$ cat src/rtl/io_bus_ctrl.sv
// I/O bus controller: sequences CPU memory-mapped I/O accesses,
// drives peripheral selects/strobes and stalls the CPU until done.
module io_bus_ctrl #(
   parameter int TIMEOUT = 15,
   parameter int CNT_W   = 4
) (
   input  logic        clock,
   input  logic        reset,
   input  logic [31:0] cpu_addr,
   input  logic        cpu_rd,
   input  logic        cpu_wr,
   input  logic [15:0] cpu_wdata,
   output logic [15:0] cpu_rdata,
   output logic        cpu_stall,
   output logic        cpu_err,
   output logic        sw_cs,
   output logic        kb_cs,
   output logic        tmr_cs,
   output logic        led_cs,
   output logic        io_rd,
   output logic        io_wr,
   output logic [3:0]  io_addr,
   output logic [15:0] io_wdata,
   input  logic [15:0] sw_rdata,
   input  logic [15:0] kb_rdata,
   input  logic [15:0] tmr_rdata,
   input  logic [15:0] led_rdata,
   input  logic        kb_ready,
   input  logic        tmr_ready
);

   typedef enum logic [1:0] {
      S_IDLE,
      S_ACCESS,
      S_DONE,
      S_ERR
   } state_t;

   // Select vector bit order: 0 switch, 1 keyboard, 2 timer, 3 LED
   localparam int SW  = 0;
   localparam int KB  = 1;
   localparam int TMR = 2;
   localparam int LED = 3;

   localparam logic [CNT_W-1:0] CNT_LAST = CNT_W'(TIMEOUT - 1);

   state_t           state_q, state_d;
   logic [CNT_W-1:0] cnt_q, cnt_d;
   logic [3:0]       cs_q, cs_d;
   logic             io_rd_q, io_rd_d;
   logic             io_wr_q, io_wr_d;
   logic [3:0]       io_addr_q, io_addr_d;
   logic [15:0]      io_wdata_q, io_wdata_d;
   logic [15:0]      rdata_q, rdata_d;
   logic             err_q, err_d;

   logic             io_req;
   logic [3:0]       dec_sel;
   logic             legal;
   logic             sel_ready;
   logic [15:0]      sel_rdata;

   // Region check and address decode of the incoming request
   always_comb begin
      io_req  = (cpu_rd | cpu_wr) & (&cpu_addr[31:10]);
      dec_sel = 4'b0000;
      case (cpu_addr[9:4])
         6'h01:   dec_sel[KB]  = 1'b1;
         6'h02:   dec_sel[TMR] = 1'b1;
         6'h06:   dec_sel[LED] = 1'b1;
         6'h07:   dec_sel[SW]  = 1'b1;
         default: dec_sel      = 4'b0000;
      endcase
      legal = (|dec_sel)
            & ~(cpu_rd & cpu_wr)
            & ~(cpu_wr & dec_sel[SW]);
   end

   // Ready and read data of the currently selected peripheral only
   always_comb begin
      sel_ready = (cs_q[SW] | cs_q[LED])
                | (cs_q[KB] & kb_ready)
                | (cs_q[TMR] & tmr_ready);
      sel_rdata = ({16{cs_q[SW]}}  & sw_rdata)
                | ({16{cs_q[KB]}}  & kb_rdata)
                | ({16{cs_q[TMR]}} & tmr_rdata)
                | ({16{cs_q[LED]}} & led_rdata);
   end

   // Next-state and registered-output logic
   always_comb begin
      state_d    = state_q;
      cnt_d      = cnt_q;
      cs_d       = 4'b0000;
      io_rd_d    = 1'b0;
      io_wr_d    = 1'b0;
      io_addr_d  = io_addr_q;
      io_wdata_d = io_wdata_q;
      rdata_d    = rdata_q;
      err_d      = 1'b0;
      case (state_q)
         S_IDLE: begin
            cnt_d = '0;
            if (io_req) begin
               io_addr_d  = cpu_addr[3:0];
               io_wdata_d = cpu_wdata;
               if (legal) begin
                  state_d = S_ACCESS;
                  cs_d    = dec_sel;
                  io_rd_d = cpu_rd;
                  io_wr_d = cpu_wr;
               end else begin
                  state_d = S_ERR;
                  err_d   = 1'b1;
                  if (cpu_rd) begin
                     rdata_d = 16'h0000;
                  end
               end
            end
         end
         S_ACCESS: begin
            if (sel_ready) begin
               state_d = S_DONE;
               if (io_rd_q) begin
                  rdata_d = sel_rdata;
               end
            end else if (cnt_q == CNT_LAST) begin
               state_d = S_ERR;
               err_d   = 1'b1;
               if (io_rd_q) begin
                  rdata_d = 16'h0000;
               end
            end else begin
               cnt_d   = cnt_q + CNT_W'(1);
               cs_d    = cs_q;
               io_rd_d = io_rd_q;
               io_wr_d = io_wr_q;
            end
         end
         S_DONE:  state_d = S_IDLE;
         S_ERR:   state_d = S_IDLE;
         default: state_d = S_IDLE;
      endcase
   end

   // State and output registers with synchronous reset
   always_ff @(posedge clock) begin
      if (reset) begin
         state_q    <= S_IDLE;
         cnt_q      <= '0;
         cs_q       <= 4'b0000;
         io_rd_q    <= 1'b0;
         io_wr_q    <= 1'b0;
         io_addr_q  <= 4'h0;
         io_wdata_q <= 16'h0000;
         rdata_q    <= 16'h0000;
         err_q      <= 1'b0;
      end else begin
         state_q    <= state_d;
         cnt_q      <= cnt_d;
         cs_q       <= cs_d;
         io_rd_q    <= io_rd_d;
         io_wr_q    <= io_wr_d;
         io_addr_q  <= io_addr_d;
         io_wdata_q <= io_wdata_d;
         rdata_q    <= rdata_d;
         err_q      <= err_d;
      end
   end

   // Stall is the only output combinational from the CPU request
   always_comb begin
      cpu_stall = ((state_q == S_IDLE) & io_req)
                | (state_q == S_ACCESS);
      cpu_rdata = rdata_q;
      cpu_err   = err_q;
      sw_cs     = cs_q[SW];
      kb_cs     = cs_q[KB];
      tmr_cs    = cs_q[TMR];
      led_cs    = cs_q[LED];
      io_rd     = io_rd_q;
      io_wr     = io_wr_q;
      io_addr   = io_addr_q;
      io_wdata  = io_wdata_q;
   end

endmodule

$ cat config.mk
export PLATFORM = ihp-sg13g2
export DESIGN_NAME = io_bus_ctrl
export DESIGN_NICKNAME = d
export VERILOG_FILES = /design/src/rtl/io_bus_ctrl.sv
export SDC_FILE = /design/constraint.sdc
export NUM_CORES = 1
export LEC_CHECK = 0
export ABC_AREA = 1
export BUFFER_PORTS_ARGS = -buffer_cell sg13g2_buf_2
export CORE_MARGIN = 20
export CORE_UTILIZATION = 52
export CTS_CLUSTER_DIAMETER = 40
export DETAILED_ROUTE_END_ITERATION = 8
export MAX_ROUTING_LAYER = Metal4
export PLACE_DENSITY = 0.92
export SYNTH_ARGS = -nofsm -noshare
export SYNTH_HDL_FRONTEND = slang
export SYNTH_SLANG_ARGS = --single-unit
$ cat constraint.sdc
create_clock -name clock -period 2.4 [get_ports clock]
set_input_delay 0.12 -clock clock [delete_from_list [all_inputs] [get_ports clock]]
set_output_delay 0.12 -clock clock [all_outputs]
set_load 0.1 [all_outputs]
Word-level counts from Yosys, hierarchy flattened --
Index checks and enable logic that the tools add are counted.
Storage, ports and cells: flip-flop bits (word level) 49, output and inout port bits 44, word-level logic and storage cells 95, input port bits 118
Cells by class: eq/ne operators 16, reduce and logical (&&, ||, !) cells 9, bitwise operators 22, mux-type cells 38, add/subtract/negate cells 1
Operators with widths (count):
- two-way mux 16 bit | 7
- AND 16 bit | 4
- bitwise OR 16 bit | 3
- case mux 16 bit (2 select lines) | 1
- two-way mux 4 bit | 6
- AND reduction 22 bit | 1
- case mux 4 bit (2 select lines) | 2
- two-way mux 1 bit | 14
- equality test 6 x 3 -> 1 bit (second input constant) | 2
- inequality test 2 bit (second input constant) | 5
- inequality test 3 bit (second input constant) | 3
- AND 1 bit | 8
- two-way mux 2 bit | 4
- AND reduction 7 bit | 1
- equality test 6 x 1 -> 1 bit (second input constant) | 1
- equality test 6 x 2 -> 1 bit (second input constant) | 1
- case mux 1 bit (2 select lines) | 3
- case mux 2 bit (3 select lines) | 1
- bitwise OR 1 bit | 5
- adder 4 x 1 -> 4 bit (second input constant) | 1
- equality test 2 bit (second input constant) | 2
- equality test 4 bit (second input constant) | 1
- AND reduction 2 bit | 2
- OR reduction 4 bit | 1
- 6 further kinds | 7

Longest topological paths before layout --
Gate-level depths: netlist of run 1.
depth in word-level cells 8, gate-level depth with buffers 12, gate-level depth less buffers 12

Worst setup path after synthesis of run 1 --
OpenSTA, ideal clock, no wires.
kind register to register, from register cs_q[2], to register rdata_q[10], in the netlist cpu_rdata[10], arrival 1402 ps, stages on the path, launching flop included 11, path buffers 2, path slack 880 ps, clock period less this slack 1520 ps, data required time 2282 ps, setup time 118 ps, cell sequence dfrbpq_1 -> buf_4 -> nand2_1 -> nand3_1 -> inv_1 -> nand2_1 -> nand2_1 -> nor2_2 -> buf_2 -> nand3_1 -> nor2b_1
On the way: cells in the longest elaborated chain, start to end 6, elaborated cells on any way between the ends 11, classes of those cells 2 x eq/ne; 3 x mux; 5 x bitwise; 1 x reduce/logical
Ends and longest elaborated chain:
- start, declared | RTL line 49 | logic [3:0] cs_q, cs_d;
- start signal, assigned | RTL line 161 | cs_q <= cs_d;
- AND 16 bit | RTL line 86 | | ({16{cs_q[TMR]}} & tmr_rdata)
- bitwise OR 16 bit | RTL line 86
- bitwise OR 16 bit | RTL line 87 | | ({16{cs_q[LED]}} & led_rdata);
- two-way mux 16 bit | RTL line 124 | if (io_rd_q) begin
- two-way mux 16 bit | RTL line 122 | if (sel_ready) begin
- case mux 16 bit (2 select lines) | RTL line 101 | case (state_q)
- end signal, assigned | RTL line 166 | rdata_q <= rdata_d;
- end, declared | RTL line 54 | logic [15:0] rdata_q, rdata_d;
Parallel ways exist; a longest one is shown, timed or not. The select of a mux whose other input is x is not followed. A chain may end at the register's enable or synchronous reset.

Worst setup path after layout of run 1 --
from register cs_q[3], to register rdata_q[12], in the netlist cpu_rdata[12]
On the way: cells in the longest elaborated chain, start to end 5, elaborated cells on any way between the ends 11, classes of those cells 2 x eq/ne; 3 x mux; 5 x bitwise; 1 x reduce/logical
Ends and longest elaborated chain (RTL line):
- bitwise OR 1 bit or AND 16 bit (tied branches) | 81, 87
- bitwise OR 1 bit or bitwise OR 16 bit (tied branches) | 82, 87
- bitwise OR 1 bit or two-way mux 16 bit (tied branches) | 83, 124
- inequality test 3 bit (no source line) or two-way mux 16 bit (tied branches)
- AND reduction 7 bit (no source line) or case mux 16 bit (2 select lines) (tied branches)
Parallel ways exist; a longest one is shown, timed or not. The select of a mux whose other input is x is not followed.

==> flow_summary.ini, run 1 <==
[routing]
num_vias = 3269
viasPerCell = 5.076
routed_wl_mm = 14.21
drc = 0
dr.pass1.iters = 4
drtAntennaViolNets = 0
drt_iter0_markers = 231
wl_per_cell_microns = 22.06

[min_path]
min_path_type = input pin to register

[setup_path]
rrSetupSlack_ns = 0.87
critPathCaptureType = register
crit_start = cs_q[3]
required_ns = 2.50
critical_path_class = register to register
start_kind = register
rr_endpoint = cpu_rdata[12]
r2r_start = cs_q[3]
worstPathArrival_ns = 1.63
cp_max_fo = 7
reg2reg_depth = 12
crit_end = cpu_rdata[12]

[floorplanning]
core_area_sq_um = 9435
die_area_sq_um = 19710
die_x_microns = 140.4
die_h_microns = 140.4
top_level_ports = 162
tap_cells = 0
rows = 25
initial_core_util = 0.5556

[finish]
final_util = 0.7712
fillers = 460
mostFrequentLayoutCell = buf_2
multi_input_area_sq_um = 2339
fin_nets = 757
area_delta_synth_final_pct = 38.80
drive_above_1_share = 0.2717
num_antenna_cells = 0
layout_common_cells = buf_2, nand2_1, inv_1
seqCellArea_sq_um = 2400

[placement]
gp_congestion = 0.7588
dp_slack_ns = 0.8784
place_hpwl_mm = 12.41
port_buffers = 161

[yosys]
yosysSeqAreaShare = 0.4579
ys_ff_latch = 49
yosysWarnings = 1
syn_area_per_cell_sq_um = 12.78
synth_cell_types = 22
syn-instance-count = 410
synth_area_sq_um = 5242

[clock_network]
cts_tree = built
cts_made_buffers = 9
postCtsSetupRepairBufs = 0
root_buffer = buf_4
cts_hold_buf = 0
clock_latency_ns = 0.23
clock_sinks = 49
path_clk_slew_ns = 0.05
cts.repair.resized = 0
cts_buffer_depth = 2
htreeDepth = 3

[global_route]
grt_pass1_vias = 3256
grt_max_degree = 9
track_usage = 0.1365
antenna_found_initial = 0
grt_pass1_wl_mm = 21.70
grt_overflow = 0

[timing]
timing.fmax_mhz = 655.6
fin_skew_ns = 0.004554
rsz0062_at_grt = no
finalCritPeriodShare = 0.6355
drv_fanout = 0
worst_slack_ns = 0.8747
min_period_ns = 1.525
fin_setup_tns_ns = 0
setup_viol = 0
hold_viol = 0
max-slew-margin-rel = 0.9095
maxSlewViolCount = 0
hold_slack_ns = 0.03200
worst_pin_slew_ns = 0.2269

[flow_run]
maxCapViolations = 0

[status]
status = complete, no violations

[pwr]
p_per_area_nw_per_um2 = 210.8
power_leakage_nw = 171.8
peakVddDrop_uv = 2889
## per-stage QoR
stage | cell area, sq um | cells | power [mW]
3_3_place_gp | 7107 | 628 | 1.215
5_1_grt | 7276 | 644 | 1.579
2_1_floorplan | 5590 | 458 | 1.147
6_report | 7276 | 644 | 1.534
4_1_cts | 7276 | 644 | 1.538
3_5_place_dp | 7107 | 628 | 1.218
## sequential cells by signal, summed over array words and instances, names as in the netlist
signal	count
cnt_q	4
cpu_err	1
cpu_rdata	16
cs_q	4
io_addr	4
io_rd	1
io_wdata	16
io_wr	1
state_q	2
## layout make-up
cell class / instances / area share
Sequential cell: 49 / 0.3299
Multi-Input combinational cell: 277 / 0.3214
Timing Repair Buffer: 186 / 0.2257
Inverter: 67 / 0.05087
Tie cell: 49 / 0.04888
Clock buffer: 9 / 0.01796
Clock inverter: 7 / 0.005237
## power breakdown
part | switching, mW | internal (mW)
clock | 0.182 | 0.147
sequential | 0.00000186 | 1.10
combinational | 0.0484 | 0.0574
## cells in the mapped netlist
cell type,number,area share
and3_1,1,0.0024
buf_1,14,0.019
a22oi_1,1,0.0021
nand3_1,25,0.043
nand4_1,1,0.0021
nor3_1,5,0.0087
nor2b_1,8,0.014
inv_4,1,0.0021
nor2_1,37,0.051
a21o_1,11,0.027
nor4_1,1,0.0021
nand2_1,90,0.12
a21oi_1,38,0.066
buf_4,1,0.0028
dfrbpq_1,49,0.46
nor2_2,1,0.0021
o21ai_1,52,0.090
inv_1,66,0.069
tiehi,1,0.0014
buf_2,1,0.0017
nand2_2,3,0.0062
nand2b_1,3,0.0052
## cell families after synthesis
group                  Yosys count  share of synthesized area
buffers and inverters           83                    0.09450
AOI/OAI and AO/OA              102                     0.1845
and+or+nand+nor                175                     0.2617
DFF                             49                     0.4579
other                            1                   0.001385
## worst min path at each step
stage                     depth (start not counted)         from  slack [ns]        to
after detailed placement                          1     cnt_q[3]        0.26  cnt_q[3]
after floorplan                                   1        reset        0.17     io_rd
after global routing                              2  cpu_addr[4]        0.02   cs_q[3]
after CTS                                         2  cpu_addr[4]        0.02   cs_q[3]
after global placement                            1     cnt_q[3]        0.26  cnt_q[3]
final                                             2  cpu_addr[4]        0.03   cs_q[3]
## layer usage
layer / global-route usage / vias to the layer above / wire, microns
Metal5: - / - / 0
Metal2: 0.2712 / 1407 / 7957
Metal1: - / 1754 / -
Metal4: 0 / 0 / 628
Metal3: 0.1380 / 108 / 5620
## worst max-delay path, cell delays in order (launching register included)
cell      delay, ns
dfrbpq_1       0.24
nor2_1         0.08
nand3_1        0.12
nand2_2        0.11
nand2_1        0.07
nand2b_1       0.05
nand2_1        0.07
nor2_2         0.16
nand2_2        0.18
inv_4          0.06
buf_1          0.12
nor2_1         0.07
nor2_1         0.07
No activity file was read; power rests on OpenSTA's default activity.
==> run 2, diff against run 1 <==
--- a/config.mk
+++ b/config.mk
@@ -8,11 +8,11 @@
 export ABC_AREA = 1
 export BUFFER_PORTS_ARGS = -buffer_cell sg13g2_buf_2
 export CORE_MARGIN = 20
-export CORE_UTILIZATION = 52
+export CORE_UTILIZATION = 48
 export CTS_CLUSTER_DIAMETER = 40
 export DETAILED_ROUTE_END_ITERATION = 8
 export MAX_ROUTING_LAYER = Metal4
-export PLACE_DENSITY = 0.92
+export PLACE_DENSITY = 0.86
 export SYNTH_ARGS = -nofsm -noshare
 export SYNTH_HDL_FRONTEND = slang
 export SYNTH_SLANG_ARGS = --single-unit
==> constraint.sdc (replaced) <==
create_clock -name clock -period 1.6 [get_ports clock]
set_input_delay 0.08 -clock clock [delete_from_list [all_inputs] [get_ports clock]]
set_output_delay 0.08 -clock clock [all_outputs]
set_load 0.1 [all_outputs]
==> flow_summary.ini, run 2 (synthesis gave the netlist of run 1 again) <==
[clock_network]
path_clk_slew_ns = 0.05
clock_latency_ns = 0.24
cts_buffer_depth = 2
htreeDepth = 3
cts_tree = built
clock_sinks = 49
postCtsSetupRepairBufs = 0
cts.repair.resized = 0
root_buffer = buf_4
cts_made_buffers = 9

[finish]
drive_above_1_share = 0.2691
final_util = 0.7260
fin_area_sq_um = 7432
area_delta_synth_final_pct = 41.78
fillers = 537
fin_nets = 767
layout_common_cells = buf_2, nand2_1, inv_1
num_antenna_cells = 0
seqCellArea_sq_um = 2400
multi_input_area_sq_um = 2339
mostFrequentLayoutCell = buf_2

[setup_path]
critical_path_class = register to register
worstPathArrival_ns = 1.53
cp_common_cell = nor2_1
crit_chain = nor2_1 -> nand3_1 -> nand2_2 -> nand2_1 -> nand2b_1 -> nand2_1 -> nor2_2 -> nand2_2 -> inv_4 -> buf_1 -> nor2_1 -> nor2_1
r2r_start = cs_q[3]
cp_num_buf_inv = 2
critPathSlowestCell = dfrbpq_1
required_ns = 1.71
rrSetupSlack_ns = 0.18
reg2reg_depth = 12
cp_max_fo = 7
crit_path_max_incr_delay_ns = 0.24
rr_endpoint = cpu_rdata[0]
critPathCaptureType = register
crit_family = simple AND/OR/NAND/NOR gates
start_kind = register

[pwr]
pwr-share-clk = 0.214
power.switching_mw = 0.3493
comb_power_share = 0.075
swShare = 0.1508
internal-power_mw = 1.968
p_per_area_nw_per_um2 = 311.8
power_leakage_nw = 210.4
power_mw = 2.317
seqPwrFrac = 0.712
peakVddDrop_uv = 5458

[flow_run]
maxCapViolations = 0

[timing]
setup_viol = 0
worst_pin_slew_ns = 0.2319
timing.fmax_mhz = 706.4
maxSlewViolCount = 0
min_period_ns = 1.416
fin_setup_tns_ns = 0
max-slew-margin-rel = 0.9075
hold_viol = 0
fin_skew_ns = 0.005263
finalCritPeriodShare = 0.8847
rsz0062_at_grt = no
drv_fanout = 0

[placement]
gp_congestion = 0.7723
placed_area_sq_um = 7116
place_hpwl_mm = 12.37
port_buffers = 161

[min_path]
min_to = io_wdata[5]
min_path_type = input pin to register
worstHoldPathCells = 3
hold_start = cpu_wdata[5]

[global_route]
grt_max_degree = 9
busiest_layer = Metal2
antenna_found_initial = 0
grt_pass1_wl_mm = 21.92
metal4_usage = 0.003946
grt_use_metal2 = 0.2560
grt_overflow = 0
track_usage = 0.1291
metal3_usage = 0.1278
grt_pass1_vias = 3285

[routing]
dr.pass1.iters = 4
wl_metal2_mm = 8.418
drtAntennaViolNets = 0
viasPerCell = 5.043
dr_wl_metal3_mm = 5.761
routed_wl_mm = 14.62
wl_per_cell_microns = 22.36
metal4WireLength_microns = 443
num_vias = 3298
drc = 0
drt_iter0_markers = 157

[floorplanning]
die_x_microns = 144.5
initial_core_util = 0.5121
top_level_ports = 162
rows = 26
die_h_microns = 144.5
tap_cells = 0
core_area_sq_um = 10240
die_area_sq_um = 20880

[status]
status = complete, no violations
-- run 2: through the flow --
| stage | setup slack [ns] | cells | hold slack, ns |
|---|---|---|---|
| 2_1_floorplan | 0.08006 | 458 | 0.1327 |
| 3_3_place_gp | 0.3182 | 629 | 0.2304 |
| 3_5_place_dp | 0.2389 | 629 | 0.2288 |
| 4_1_cts | 0.2052 | 650 | 0.001298 |
| 5_1_grt | 0.001577 | 654 | 0.001360 |
| 6_report | 0.1844 | 654 | 0.003652 |
-- run 2: worst max path at each step --
| stage | startpoint | to | slack [ns] | cells after the start |
|---|---|---|---|---|
| after floorplan | cs_q[2] | cpu_rdata[10] | 0.08 | 10 |
| after global placement | cs_q[3] | cpu_rdata[5] | 0.32 | 12 |
| after detailed placement | cs_q[3] | cpu_rdata[0] | 0.24 | 12 |
| after CTS | cs_q[3] | cpu_rdata[0] | 0.21 | 12 |
| after global routing | cs_q[3] | cpu_rdata[15] | 0.002 | 12 |
| final | cs_q[3] | cpu_rdata[0] | 0.18 | 12 |
-- run 2: worst min-delay path, stage by stage --
cell and delay (ns):
buf_2 0.06, inv_1 0.03, a21oi_1 0.05
-- run 2: final cells by class --
cell class              count  share of cell area
tie cells                  49             0.04785
inverters                  67             0.04980
multi-input cells         277              0.3147
clock inverters             7            0.005127
repair buffers            196              0.2419
clock buffers               9             0.01758
flip-flops and latches     49              0.3230
-- run 2: per-layer routing --
metal / vias up / share of wire
Metal1: 1776 / -
Metal5: - / 0
Metal2: 1456 / 0.58
Metal4: 0 / 0.030
Metal3: 66 / 0.39
-- run 2: power groups by stage --
stage	clock [mW]	combinational, mW	sequential, mW
6_report	0.495	0.173	1.65
5_1_grt	0.546	0.189	1.65
4_1_cts	0.507	0.162	1.65
3_5_place_dp	0	0.154	1.67
3_3_place_gp	0	0.148	1.67
2_1_floorplan	0	0.0474	1.67
-- run 2: repair_timing --
item	4_1_cts	5_1_grt
endpoints found under the setup margin	0	0
hold buffers	5	4
endpoints found under the hold margin	5	4
==> run 3, diff against run 2 <==
--- a/config.mk
+++ b/config.mk
@@ -6,13 +6,14 @@
 export NUM_CORES = 1
 export LEC_CHECK = 0
 export ABC_AREA = 1
-export BUFFER_PORTS_ARGS = -buffer_cell sg13g2_buf_2
+export CAP_MARGIN = 40
 export CORE_MARGIN = 20
-export CORE_UTILIZATION = 48
+export CORE_UTILIZATION = 55
 export CTS_CLUSTER_DIAMETER = 40
 export DETAILED_ROUTE_END_ITERATION = 8
+export DONT_BUFFER_PORTS = 1
 export MAX_ROUTING_LAYER = Metal4
-export PLACE_DENSITY = 0.86
+export PLACE_DENSITY = 0.77
 export SYNTH_ARGS = -nofsm -noshare
 export SYNTH_HDL_FRONTEND = slang
 export SYNTH_SLANG_ARGS = --single-unit
==> flow_summary.ini, run 3 (synthesis gave the netlist of run 1 again) <==
[status]
status = complete, no violations

[placement]
place_hpwl_mm = 10.52
port_buffers = 0
gp_congestion = 0.7879
dp_slack_ns = 0.2256

[timing]
min_period_ns = 1.497
worst_pin_slew_ns = 0.5576
drv_fanout = 0
maxSlewViolCount = 0
setup_viol = 0
timing.fmax_mhz = 668.2
finalCritPeriodShare = 0.9353
worst_slack_ns = 0.1035
max-slew-margin-rel = 0.7776
hold_viol = 0
fin_setup_tns_ns = 0
fin_skew_ns = 0.005549

[global_route]
grt_pass1_vias = 2926
grt_pass1_wl_mm = 19.75
track_usage = 0.1297
antenna_found_initial = 0
grt_overflow = 0
grt_max_degree = 9

[routing]
num_vias = 2925
drt_iter0_markers = 166
metal4WireLength_microns = 397
top_layer = Metal4
dr.pass1.iters = 4
wl_metal2_mm = 7.284
routed_wl_mm = 12.85
viasPerCell = 5.233
drtAntennaViolNets = 0
wl_per_cell_microns = 22.98
drc = 0
dr_wl_metal3_mm = 5.163

[floorplanning]
rows = 25
tap_cells = 0
die_area_sq_um = 18940
die_x_microns = 137.6
initial_core_util = 0.5693
top_level_ports = 162
die_h_microns = 137.6
core_area_sq_um = 9208

[setup_path]
start_kind = register
critPathSlowestCell = dlygate4sd3_1
critPathCaptureType = register
cp_max_fo = 5
crit_chain = nor2_1 -> nand3_1 -> inv_1 -> nand3_1 -> nor3_1 -> dlygate4sd3_1
critical_path_class = register to register
cp_common_cell = nand3_1
required_ns = 1.71
worstPathArrival_ns = 1.61
crit_path_max_incr_delay_ns = 0.40

[pwr]
swShare = 0.1404
internal-power_mw = 1.922
power.switching_mw = 0.3139
seqPwrFrac = 0.738
peakVddDrop_uv = 4294
power_leakage_nw = 189.6
p_per_area_nw_per_um2 = 336.2
pwr-share-clk = 0.216
comb_power_share = 0.046

[finish]
drive_above_1_share = 0.03399
final_util = 0.7222
num_antenna_cells = 0
fillers = 462
layout_common_cells = nand2_1, inv_1, buf_1
mostFrequentLayoutCell = nand2_1
area_delta_synth_final_pct = 26.86
fin_nets = 672

[clock_network]
path_clk_slew_ns = 0.05
clock_latency_ns = 0.23
htreeDepth = 3
cts_buffer_depth = 2
cts_made_buffers = 9
clock_sinks = 49
cts_tree = built
root_buffer = buf_4

[min_path]
min_path_type = input pin to register

[flow_run]
maxCapViolations = 0
run 3: critical path, delay by kind of cell, from the launching register on:
| family | cells | cell delay, ns |
|---|---|---|
| buffers and inverters | 2 | 0.53 |
| flip-flops | 1 | 0.20 |
| AND/OR/NAND/NOR | 4 | 0.65 |
run 3: cell type report:
type | count | area (sq um) | share of cell area
repair buffers | 101 | 1005 | 0.1512
flip-flops and latches | 49 | 2402 | 0.3613
clock buffers | 9 | 130.6 | 0.01965
tie cells | 49 | 355.6 | 0.05348
multi-input cells | 277 | 2346 | 0.3528
clock inverters | 7 | 38.10 | 0.005730
inverters | 67 | 372.0 | 0.05593
run 3: final timing paths:
check             startpoint  slack [ns]  depth (start not counted)         end
setup / recovery  state_q[1]        0.10                          6     cs_q[3]
hold / removal         reset        0.02                          3  state_q[0]
setup reg to reg  state_q[1]        0.10                          6     cs_q[3]
hold reg to reg     cnt_q[3]        0.29                          1    cnt_q[3]
run 3: repair_timing:
item	CTS	global route
endpoints found under the hold margin	29	2
setup endpoints to repair	0	1
gates resized for setup	0	3
hold buffers	26	3
setup buffers	0	2
run 3: through the flow:
step,hold WS (ns),cell area [sq um],cells,total power [mW]
final,0.02296,6650,559,2.236
after CTS,0.0005634,6575,554,2.247
after detailed placement,0.1425,5982,512,1.732
after global routing,0.002373,6650,559,2.314
after floorplan,0.1327,5590,458,1.721
after global placement,0.1382,5982,512,1.730
run 3: layer usage:
layer / GRT usage / up-vias
Metal1: - / 1584
Metal2: 0.2616 / 1264
Metal4: 0.001226 / 0
Metal3: 0.1271 / 77
Metal5: - / -
run 3: power groups by stage:
stage                     combinational (mW)  sequential, mW  clock [mW]
final                                  0.104            1.65       0.482
after global routing                   0.115            1.65       0.552
after CTS                             0.0967            1.65       0.501
after detailed placement              0.0585            1.67           0
after global placement                0.0572            1.67           0
after floorplan                       0.0474            1.67           0
